===== src/rtl/dsp_mac_casc_param.sv =====
// One cascadable DSP multiply-accumulate slice: W x W product plus optional C and a selectable
// Z source, with mode/shift/valid travelling beside their operands so each op carries its own control.
module dsp_mac_casc_param #(
    parameter int W     = 17,
    parameter int P_W   = 48,
    parameter int ABREG = 1,
    parameter int MREG  = 1,
    parameter int CREG  = 1
) (
    input  logic             clock_i,
    input  logic             reset_n_i,
    input  logic             ce_i,
    input  logic             valid_i,
    input  logic [3:0]       mode_i,
    input  logic             shift_i,
    input  logic [W-1:0]     a_i,
    input  logic [W-1:0]     b_i,
    input  logic             c_en_i,
    input  logic [2*W-1:0]   c_i,
    input  logic [P_W-1:0]   pcin_i,
    output logic [2*W-1:0]   p_o,
    output logic [P_W-1:0]   pcout_o,
    output logic             valid_o
);

    localparam int CTL_DEPTH = ABREG + MREG;

    logic [W-1:0]   aStage;
    logic [W-1:0]   bStage;
    logic [2*W-1:0] product;
    logic [2*W-1:0] mStage;
    logic [2*W-1:0] cStage;
    logic [5:0]     ctlIn;
    logic [5:0]     ctlStage;
    logic [3:0]     modeStage;
    logic           shiftStage;
    logic           validStage;
    logic [P_W-1:0] pReg_q;
    logic [P_W-1:0] pReg_d;
    logic           validReg_q;
    logic [P_W-1:0] prodTerm;
    logic [P_W-1:0] cTerm;
    logic [P_W-1:0] zTerm;

    generate
        if (ABREG == 0) begin : gNoAbReg
            assign aStage = a_i;
            assign bStage = b_i;
        end else begin : gAbReg
            logic [W-1:0] aPipe_q [ABREG];
            logic [W-1:0] bPipe_q [ABREG];

            always_ff @(posedge clock_i or negedge reset_n_i) begin
                if (!reset_n_i) begin
                    for (int i = 0; i < ABREG; i++) begin
                        aPipe_q[i] <= '0;
                        bPipe_q[i] <= '0;
                    end
                end else if (ce_i) begin
                    aPipe_q[0] <= a_i;
                    bPipe_q[0] <= b_i;
                    for (int i = 1; i < ABREG; i++) begin
                        aPipe_q[i] <= aPipe_q[i-1];
                        bPipe_q[i] <= bPipe_q[i-1];
                    end
                end
            end

            assign aStage = aPipe_q[ABREG-1];
            assign bStage = bPipe_q[ABREG-1];
        end
    endgenerate

    assign product = {{W{1'b0}}, aStage} * {{W{1'b0}}, bStage};

    generate
        if (MREG == 0) begin : gNoMReg
            assign mStage = product;
        end else begin : gMReg
            logic [2*W-1:0] mReg_q;

            always_ff @(posedge clock_i or negedge reset_n_i) begin
                if (!reset_n_i) begin
                    mReg_q <= '0;
                end else if (ce_i) begin
                    mReg_q <= product;
                end
            end

            assign mStage = mReg_q;
        end
    endgenerate

    // Control follows the operands stage for stage, so it reaches the P stage with its own data.
    assign ctlIn = {valid_i, shift_i, mode_i};

    generate
        if (CTL_DEPTH == 0) begin : gNoCtlPipe
            assign ctlStage = ctlIn;
        end else begin : gCtlPipe
            logic [5:0] ctlPipe_q [CTL_DEPTH];

            always_ff @(posedge clock_i or negedge reset_n_i) begin
                if (!reset_n_i) begin
                    for (int i = 0; i < CTL_DEPTH; i++) begin
                        ctlPipe_q[i] <= '0;
                    end
                end else if (ce_i) begin
                    ctlPipe_q[0] <= ctlIn;
                    for (int i = 1; i < CTL_DEPTH; i++) begin
                        ctlPipe_q[i] <= ctlPipe_q[i-1];
                    end
                end
            end

            assign ctlStage = ctlPipe_q[CTL_DEPTH-1];
        end
    endgenerate

    assign modeStage  = ctlStage[3:0];
    assign shiftStage = ctlStage[4];
    assign validStage = ctlStage[5];

    // The C register loads regardless of ce_i; a same-edge load is seen by the P stage one cycle later.
    generate
        if (CREG == 0) begin : gNoCReg
            assign cStage = c_i;
        end else begin : gCReg
            logic [2*W-1:0] cReg_q;

            always_ff @(posedge clock_i or negedge reset_n_i) begin
                if (!reset_n_i) begin
                    cReg_q <= '0;
                end else if (c_en_i) begin
                    cReg_q <= c_i;
                end
            end

            assign cStage = cReg_q;
        end
    endgenerate

    always_comb begin
        prodTerm = '0;
        cTerm    = '0;
        zTerm    = '0;
        if (modeStage[0]) begin
            prodTerm = {{(P_W-2*W){1'b0}}, mStage};
        end
        if (modeStage[1]) begin
            cTerm = {{(P_W-2*W){1'b0}}, cStage};
        end
        case (modeStage[3:2])
            2'b00:   zTerm = '0;
            2'b01:   zTerm = pcin_i;
            2'b10:   zTerm = pcin_i >> W;
            default: zTerm = shiftStage ? (pReg_q >> W) : pReg_q;
        endcase
        pReg_d = prodTerm + cTerm + zTerm;
    end

    always_ff @(posedge clock_i or negedge reset_n_i) begin
        if (!reset_n_i) begin
            pReg_q     <= '0;
            validReg_q <= 1'b0;
        end else if (ce_i) begin
            pReg_q     <= pReg_d;
            validReg_q <= validStage;
        end
    end

    assign p_o     = pReg_q[2*W-1:0];
    assign pcout_o = pReg_q;
    assign valid_o = validReg_q;

endmodule


===== config.mk =====
export PLATFORM = ihp-sg13g2
export DESIGN_NAME = dsp_mac_casc_param
export DESIGN_NICKNAME = d
export VERILOG_FILES = /design/src/rtl/dsp_mac_casc_param.sv
export SDC_FILE = /design/constraint.sdc
export NUM_CORES = 1
export LEC_CHECK = 0
export BUFFER_PORTS_ARGS = -buffer_cell sg13g2_buf_2
export CAP_MARGIN = 40
export CELL_PAD_IN_SITES_DETAIL_PLACEMENT = 0
export CELL_PAD_IN_SITES_GLOBAL_PLACEMENT = 1
export CORE_MARGIN = 22
export CORE_UTILIZATION = 39
export CTS_CLUSTER_SIZE = 4
export DETAILED_ROUTE_END_ITERATION = 16
export PLACE_DENSITY_LB_ADDON = 0.1
export SLEW_MARGIN = 5
export SYNTH_ARGS = -nofsm -noshare
export SYNTH_HDL_FRONTEND = slang
export SYNTH_SLANG_ARGS = --single-unit

===== constraint.sdc =====
create_clock -name clock_i -period 12.74 [get_ports clock_i]
set_input_delay 0.637 -clock clock_i [delete_from_list [all_inputs] [get_ports clock_i]]
set_output_delay 0.637 -clock clock_i [all_outputs]
set_load 0.02 [all_outputs]

==> results.yml, run 1 <==
worst_hold_path:
  hold_path.class: "flop to flop"
  min_path_cells: 2
critical_path:
  crit_type: "flop to flop"
  slowest_stage: "a22oi_1"
  cp_slowest_stage_delay_ns: 0.27
  worstPathMaxFanout: 8
  crit_top_cell: "a221oi_1"
  reg2reg_depth: 31
  end_kind: "flop"
  required_ns: 12.93
  arrival_ns: 5.65
  timing.reg2reg.setup_slack_ns: 7.28
  startpoint_type: "flop"
layout:
  diodes: 0
  layout-area-overhead-vs-synth_pct: 5.434
  multiInputGateArea_um2: 30200
  final.fill_count: 6896
  regArea_um2: 7985
  drive_gt1_share_pct: 7.833
  nets: 3738
routing:
  wire_per_inst_um: 28.68
  drc: 0
  route.vias.total: 22549
  drtIter0Drc: 1376
  drt-total-wl_mm: 103.6
  first_pass_iters: 5
  ant_nets: 0
  viasPerCell: 6.241
sta:
  fin_tns_setup_ns: 0
  worst_slew_pin_slew_ns: 0.4855
  clock.fmax_mhz: 183.1
  period_share_pct: 42.86
  fin_crit_ns: 5.460
  slew_violations: 0
  drv_fanout: 1
  setup_violations: 0
  hold_viol: 0
  fin_skew_ns: 0.01133
  rsz0062_at_grt: "no"
  max_slew_margin_pct: 80.64
placement:
  gp_congestion: 0.5610
  dpl.hpwl_mm: 87.08
  io_buffers: 208
die:
  start_util_pct: 39.42
  ios: 209
  die_h_um: 372.5
  core_area_um2: 106700
  die_x_um: 372.5
  die-area_um2: 138700
  rows: 86
  n_tap_cell: 0
logic_synthesis:
  ys_types: 38
  yosysTopAreaCell: "dfrbpq_1"
  syn_inst: 3466
  synth_area_um2: 42070
  synth_top_cell_area_share_pct: 18.98
  netlist_top_cells_area: "dfrbpq_1 19%, xnor2_1 16%, nand2_1 9.6%"
  ys_ff_latch: 163
  syn-num-nets: 3592
  seq_area_frac_synth_pct: 18.98
  synth_area_per_cell_um2: 12.14
  synthFlopType: "dfrbpq_1"
  ys_warn_count: 1
clock_tree:
  htreeDepth: 5
  cts_buffer_depth: 3
  clock_latency_ns: 0.31
  cts-root-buf: "buf_16"
  clock-sinks: 163
  cts_buffers: 49
  cts_resized: 0
  cts_tree: "done"
  path_clk_slew_ns: 0.02
  cts_setup_buffers: 0
  postCtsHoldBufs: 0
job:
  max_cap_violations: 0
global_routing:
  grt_pass1_vias: 22364
  grt_usage_pct: 9.579
  grt_pass1_wl_mm: 154.7
  antenna_found_initial: 0
  overflow: 0
  grt_max_degree: 17
status:
  status: "complete, but fails checks"
  violations: "max-fanout violations"
-- layer usage --
layer / wire length [um] / track usage, % / vias to the layer above
Metal1: - / - / 11769
Metal2: 50050 / 21.63 / 10320
Metal3: 50870 / 17.07 / 458
Metal4: 2684 / 0 / 2
Metal5: 4 / 0 / -
-- cells by family (layout without fill, tap and decap cells) --
family          after synthesis  after routing  synth area share (%)
xor+xnor                    618            618                 21.32
flops                       163            163                 18.98
buf+inv                     416            563                 9.234
mux                         136            136                 5.865
compound gates              746            746                 17.57
simple gates               1387           1387                 27.03
-- flip-flops by register name, summed over array words and instances, names as in the netlist --
| register | cells |
|---|---|
| aStage | 17 |
| valid_o | 1 |
| bStage | 17 |
| gCtlPipe.ctlPipe_q | 6 |
| ctlStage | 6 |
| pcout_o | 48 |
| gMReg.mReg_q | 34 |
| cStage | 34 |
-- Yosys cell counts, drive strengths merged (12+ instances only) --
library cell / instances
a21oi: 248
o21ai: 306
and2: 138
a21o: 59
nor2b: 84
and3: 12
a22oi: 95
mux2: 136
inv: 86
or2: 97
nand2: 571
nand4: 36
a221oi: 38
dfrbpq: 163
nand3: 56
or3: 16
nor3: 29
nand2b: 75
nor2: 258
buf: 330
xor2: 154
xnor2: 464
-- path summary, 6_finish.rpt --
check	endpoint	from
setup / recovery	gMReg.mReg_q[32]$_DFFE_PN0P_	aStage[0]$_DFFE_PN0P_
hold / removal	gMReg.mReg_q[33]$_DFFE_PN0P_	gMReg.mReg_q[33]$_DFFE_PN0P_
setup reg to reg	gMReg.mReg_q[32]$_DFFE_PN0P_	aStage[0]$_DFFE_PN0P_
hold reg to reg	gMReg.mReg_q[33]$_DFFE_PN0P_	gMReg.mReg_q[33]$_DFFE_PN0P_
max in group asynchronous	cStage[30]$_DFFE_PN0P_	reset_n_i
min in group asynchronous	cStage[12]$_DFFE_PN0P_	reset_n_i
-- cells in the final DEF, fill, tap and decap left out, types with 2 or more instances in the layout --
cell and n:
a21o_1 58, a21oi_1 242, a21oi_2 6, a221oi_1 38
a22oi_1 95, and2_1 138, and3_1 11, buf_1 217
buf_16 49, buf_2 208, dfrbpq_1 163, inv_1 88
mux2_1 136, nand2_1 557, nand2_2 14, nand2b_1 75
nand3_1 56, nand3b_1 9, nand4_1 36, nor2_1 258
nor2b_1 84, nor3_1 28, nor4_1 2, o21ai_1 306
or2_1 97, or3_1 15, or4_1 2, xnor2_1 464
xor2_1 154
-- critical path: cells and delay by family (launching register included) --
kind / cells / cell delay, ns
buffers and inverters: 3 / 0.68
AO/OA/AOI/OAI: 14 / 2.30
AND/OR/NAND/NOR: 8 / 1.17
multiplexers: 1 / 0.10
flip-flops: 1 / 0.23
XOR/XNOR: 5 / 0.86
-- through the flow --
step | util (%) | worst slack [ns] | hold WS [ns] | instances | instance area [um^2]
floorplan | - | 8.549 | 0.2743 | 3466 | 42070
global placement | 39.47 | 7.333 | 0.2944 | 3561 | 42120
detailed placement | 39.47 | 7.306 | 0.2913 | 3561 | 42120
CTS | 41.56 | 7.316 | 0.2976 | 3613 | 44360
global route | 41.56 | 6.751 | 0.3145 | 3613 | 44360
finish | 41.56 | 7.280 | 0.2957 | 3613 | 44360
-- cell type report --
type	count	area share, %
clock buffer	49	5.010
clock inverter	3	0.03681
inverter	86	1.059
multi-input combinational	2887	68.09
sequential	163	18.00
timing repair buffer	425	7.804
Power of run 1 is left out: the tool's default activity adds up to more than one toggle a clock period on the data nets, which glitch-free logic cannot reach.
==> run 2, diff against run 1 <==
Settings changed: ABC_AREA set to 1.
Clock period 12.74 ns to 4.4 ns, I/O delays scaled along.
==> results.yml, run 2 <==
status:
  status: "complete, but fails checks"
  violations: "max-fanout violations"
die:
  ios: 209
  start_util_pct: 39.22
  die_h_um: 355.6
  rows: 82
  n_tap_cell: 0
  die-area_um2: 126500
  core_area_um2: 96560
  die_x_um: 355.6
clock_tree:
  cts_tree: "done"
  htreeDepth: 5
  cts-root-buf: "buf_16"
  clock_latency_ns: 0.32
  clock-sinks: 163
  path_clk_slew_ns: 0.02
  cts_buffers: 49
  cts_buffer_depth: 3
critical_path:
  cp_slowest_stage_delay_ns: 0.21
  arrival_ns: 4.13
  startpoint_type: "flop"
  crit_top_cell: "nand2_2"
  slowest_stage: "dfrbpq_1"
  required_ns: 4.60
  crit_type: "flop to flop"
  startpoint: "ctlStage[3]$_DFFE_PN0P_"
  worstPathMaxFanout: 8
  end_kind: "flop"
  r2r-start: "ctlStage[3]$_DFFE_PN0P_"
routing:
  drtIter0Drc: 824
  drc: 0
  metal3_length_mm: 43.88
  wl_metal4_mm: 1.598
  drt-metal2-wl_mm: 40.86
  route.vias.total: 19662
  drt-total-wl_mm: 86.35
  first_pass_iters: 4
  ant_nets: 0
  viasPerCell: 5.694
  wire_per_inst_um: 25.01
logic_synthesis:
  synth_top_cell_area_share_pct: 21.08
  synth_xor_xnor_area_share_pct: 22.50
  synth_area_um2: 37870
  ys_ff_latch: 163
  syn_inst: 3180
  synthFlopType: "dfrbpq_1"
  synth.area.mux_share_pct: 3.401
  syn-num-nets: 3306
  ys_warn_count: 1
  yosysMostFrequentCell: "nand2_1"
  synthSimpleGateAreaFrac_pct: 29.72
  synth_area_per_cell_um2: 11.91
  ys_types: 38
  yosysTopAreaCell: "dfrbpq_1"
  synth_comb_area_leader: "simple AND/OR/NAND/NOR gates"
  netlist_top_cells_area: "dfrbpq_1 21%, xor2_1 12%, nand2_1 12%"
  seq_area_frac_synth_pct: 21.08
  yosys-top-cells-count: "612 x nand2_1, 315 x xor2_1, 292 x inv_1"
  synth_compound_area_share_pct: 12.80
sta:
  setup_violations: 0
  clock.fmax_mhz: 254.2
  slew_violations: 0
  drv_fanout: 1
  worst_slew_pin_slew_ns: 0.4653
  period_share_pct: 89.40
  max_slew_margin_pct: 81.44
  hold_viol: 0
  rsz0062_at_grt: "no"
  fin_tns_setup_ns: 0
  fin_crit_ns: 3.934
  fin_skew_ns: 0.02727
layout:
  diodes: 0
  final_cell_mix: "612 x nand2_1, 315 x xor2_1, 295 x inv_1"
  nets: 3578
  layout_commonest_cell: "nand2_1"
  drive_gt1_share_pct: 11.38
  postLayoutCoreUtil_pct: 42.67
  layout-area-overhead-vs-synth_pct: 8.786
  largest_reg_flops: 48
global_routing:
  grt_usage_pct: 8.854
  antenna_found_initial: 0
  grt_pass1_vias: 20091
  grt_max_degree: 17
  grt_pass1_wl_mm: 131.8
  overflow: 0
worst_hold_path:
  hold_start: "a_i[11]"
  hold_path.class: "primary input to flop"
job:
  max_cap_violations: 0
placement:
  gp_congestion: 0.6164
  dpl.hpwl_mm: 74.60
  io_buffers: 208
[run 2: cell count changes after synthesis, moves of 55 or more]
cell	before	now
o21ai_1	306	138
mux2_1	136	71
a22oi_1	95	29
nand2_1	557	612
or2_1	97	11
nand2_2	14	87
inv_1	85	292
and2_1	138	52
buf_1	227	103
xnor2_1	464	272
xor2_1	154	315
[run 2: worst max-delay path, delay by kind of cell, from the launching register on]
family,cells,cell delay [ns]
AND/OR/NAND/NOR,39,2.59
AO/OA/AOI/OAI,3,0.33
flip-flops,1,0.21
XOR/XNOR,2,0.28
buffers and inverters,3,0.42
[run 2: layout make-up]
| cell class | instances | area, um^2 |
|---|---|---|
| Fill cell | 6252 | 55360 |
| Multi-Input combinational cell | 2538 | 25910 |
| Sequential cell | 163 | 7985 |
| Timing Repair Buffer | 397 | 3380 |
| Clock buffer | 49 | 2223 |
| Inverter | 303 | 1684 |
| Clock inverter | 3 | 16.33 |
[run 2: logic make-up after synthesis]
group	Yosys count
simple gates	1387
xor+xnor	587
compound gates	493
buf+inv	479
mux	71
flops	163
[run 2: timing repair]
item,in CTS,in global routing
gates resized for setup,0,3
setup buffers,0,1
hold buffers,0,12
endpoints found under the setup margin,0,8
endpoints found under the hold margin,0,12
[run 2: through the flow]
stage          setup slack (ns)  instances  cell area, um^2  hold slack (ns)
2_1_floorplan             1.055       3180            37870           0.2673
3_3_place_gp             0.4521       3388            38750           0.2888
3_5_place_dp             0.3754       3388            38750           0.2902
4_1_cts                  0.3765       3440            40990          0.02889
5_1_grt                0.005018       3453            41200        0.0001450
6_report                 0.4663       3453            41200          0.09424
[run 2: metal layers]
| metal | up-vias | GRT usage [%] | share of wire, % |
|---|---|---|---|
| Metal1 | 10601 | - | - |
| Metal2 | 8784 | 18.93 | 47 |
| Metal3 | 275 | 16.50 | 51 |
| Metal4 | 2 | 0.1437 | 1.9 |
| Metal5 | - | 0 | 0.0069 |
[run 2: worst paths after layout]
kind / depth (start not counted) / endpoint / slack, ns
setup / recovery: 47 / pcout_o[41]$_DFFE_PN0P_ / 0.47
hold / removal: 2 / aStage[11]$_DFFE_PN0P_ / 0.09
setup reg to reg: 47 / pcout_o[41]$_DFFE_PN0P_ / 0.47
hold reg to reg: 2 / gMReg.mReg_q[31]$_DFFE_PN0P_ / 0.29
max in group asynchronous: 5 / gMReg.mReg_q[9]$_DFFE_PN0P_ / 3.08
min in group asynchronous: 1 / gMReg.mReg_q[26]$_DFFE_PN0P_ / 0.15
Power of run 2 is left out for the same reason.
==> run 3, diff against run 2 <==
Settings changed: GPL_TIMING_DRIVEN set to 1, PLACE_DENSITY set to 0.79, PLACE_DENSITY_LB_ADDON 0.1 to unset.
==> results.yml, run 3 (synthesis results as in run 2) <==
die:
  die_x_um: 355.6
  n_tap_cell: 0
  rows: 82
  die-area_um2: 126500
  die_h_um: 355.6
  start_util_pct: 39.22
  ios: 209
  core_area_um2: 96560
critical_path:
  slowest_stage: "dfrbpq_1"
  endpoint: "pcout_o[41]$_DFFE_PN0P_"
  reg2reg_depth: 48
  end_kind: "flop"
  arrival_ns: 4.14
  required_ns: 4.59
  startpoint: "ctlStage[3]$_DFFE_PN0P_"
  r2r-start: "ctlStage[3]$_DFFE_PN0P_"
  crit_type: "flop to flop"
  worstPathMaxFanout: 8
  timing.reg2reg.setup_slack_ns: 0.45
  startpoint_type: "flop"
  r2r-end: "pcout_o[41]$_DFFE_PN0P_"
  cp_slowest_stage_delay_ns: 0.21
  crit_top_cell: "nand2_2"
sta:
  slew_violations: 0
  fin_crit_ns: 3.949
  fin_tns_setup_ns: 0
  period_share_pct: 89.75
  rsz0062_at_grt: "no"
  clock.fmax_mhz: 253.2
  max_slew_margin_pct: 82.05
  hold_viol: 0
  drv_fanout: 1
  fin_skew_ns: 0.02908
  setup_violations: 0
  worst_slew_pin_slew_ns: 0.4501
global_routing:
  grt_pass1_wl_mm: 125.9
  antenna_found_initial: 0
  overflow: 0
  grt_pass1_vias: 19702
  grt_max_degree: 17
  grt_usage_pct: 8.406
clock_tree:
  cts-root-buf: "buf_16"
  cts_setup_buffers: 0
  clock-sinks: 163
  cts_buffers: 49
  cts_tree: "done"
  path_clk_slew_ns: 0.02
  clock_latency_ns: 0.32
  htreeDepth: 5
  cts_buffer_depth: 3
  cts_resized: 0
placement:
  dpl.hpwl_mm: 69.96
  dp_cells: 3390
  gp_congestion: 0.6231
  io_buffers: 208
routing:
  viasPerCell: 5.608
  drc: 0
  drtIter0Drc: 729
  route.vias.total: 19410
  ant_nets: 0
  drt-total-wl_mm: 81.59
  wire_per_inst_um: 23.57
  first_pass_iters: 5
layout:
  postLayoutCoreUtil_pct: 42.78
  fin_cells: 3461
  layout-area-overhead-vs-synth_pct: 9.078
  diodes: 0
  nets: 3586
  largest_reg_flops: 48
  final_cell_mix: "612 x nand2_1, 315 x xor2_1, 295 x inv_1"
  layout_commonest_cell: "nand2_1"
  drive_gt1_share_pct: 11.18
worst_hold_path:
  hold_path.class: "primary input to flop"
job:
  max_cap_violations: 0
status:
  status: "complete, but fails checks"
  violations: "max-fanout violations"
==> run 3: cell types whose count changed in the layout (fill, tap and decap cells not counted) <==
cell | before | now
buf_2 | 215 | 209
buf_1 | 170 | 177
dlygate4sd3_1 | 12 | 19
==> run 3: timing repair <==
action / in CTS / in global routing
hold buffers: 0 / 19
setup endpoints to repair: 0 / 0
hold endpoints to repair: 0 / 17
==> run 3: layout make-up <==
type | instances | area [um^2]
Fill cell | 6210 | 55250
Clock inverter | 3 | 16.33
Timing Repair Buffer | 405 | 3491
Sequential cell | 163 | 7985
Inverter | 303 | 1684
Multi-Input combinational cell | 2538 | 25910
Clock buffer | 49 | 2223
==> run 3: stage by stage <==
stage               setup slack, ns  cell area [um^2]  hold WS (ns)
CTS                          0.4146             41000       0.01937
detailed placement           0.4935             38760        0.2788
finish                       0.4511             41310        0.1034
global route                0.04019             41310      0.002635
global placement             0.5523             38760        0.2734
floorplan                     1.055             37870        0.2673
==> run 3: worst max-delay path, delay by kind of cell (launching register included) <==
family	cells	cell delay (ns)
buffers and inverters	3	0.42
flip-flops	1	0.21
AO/OA/AOI/OAI	3	0.32
AND/OR/NAND/NOR	42	2.86
==> run 3: how the worst min path moves through the flow <==
stage / cells after the start / endpoint / from / slack, ns
global route: 2 / cStage[30]$_DFFE_PN0P_ / c_i[30] / 0.003
CTS: 2 / aStage[11]$_DFFE_PN0P_ / a_i[11] / 0.02
finish: 2 / cStage[19]$_DFFE_PN0P_ / c_i[19] / 0.10
floorplan: 2 / ctlStage[3]$_DFFE_PN0P_ / gCtlPipe.ctlPipe_q[9]$_DFFE_PN0P_ / 0.27
detailed placement: 2 / ctlStage[2]$_DFFE_PN0P_ / gCtlPipe.ctlPipe_q[8]$_DFFE_PN0P_ / 0.28
global placement: 2 / ctlStage[2]$_DFFE_PN0P_ / gCtlPipe.ctlPipe_q[8]$_DFFE_PN0P_ / 0.27
==> run 3: per-layer routing <==
metal	up-vias	global-route usage (%)	wire length, um	part of all wire (%)
Metal1	10626	-	-	-
Metal2	8509	17.32	36700	45
Metal3	268	16.14	42810	52
Metal4	7	0.1871	2030	2.5
Metal5	-	0	51	0.063
Power of run 3 is left out for the same reason.
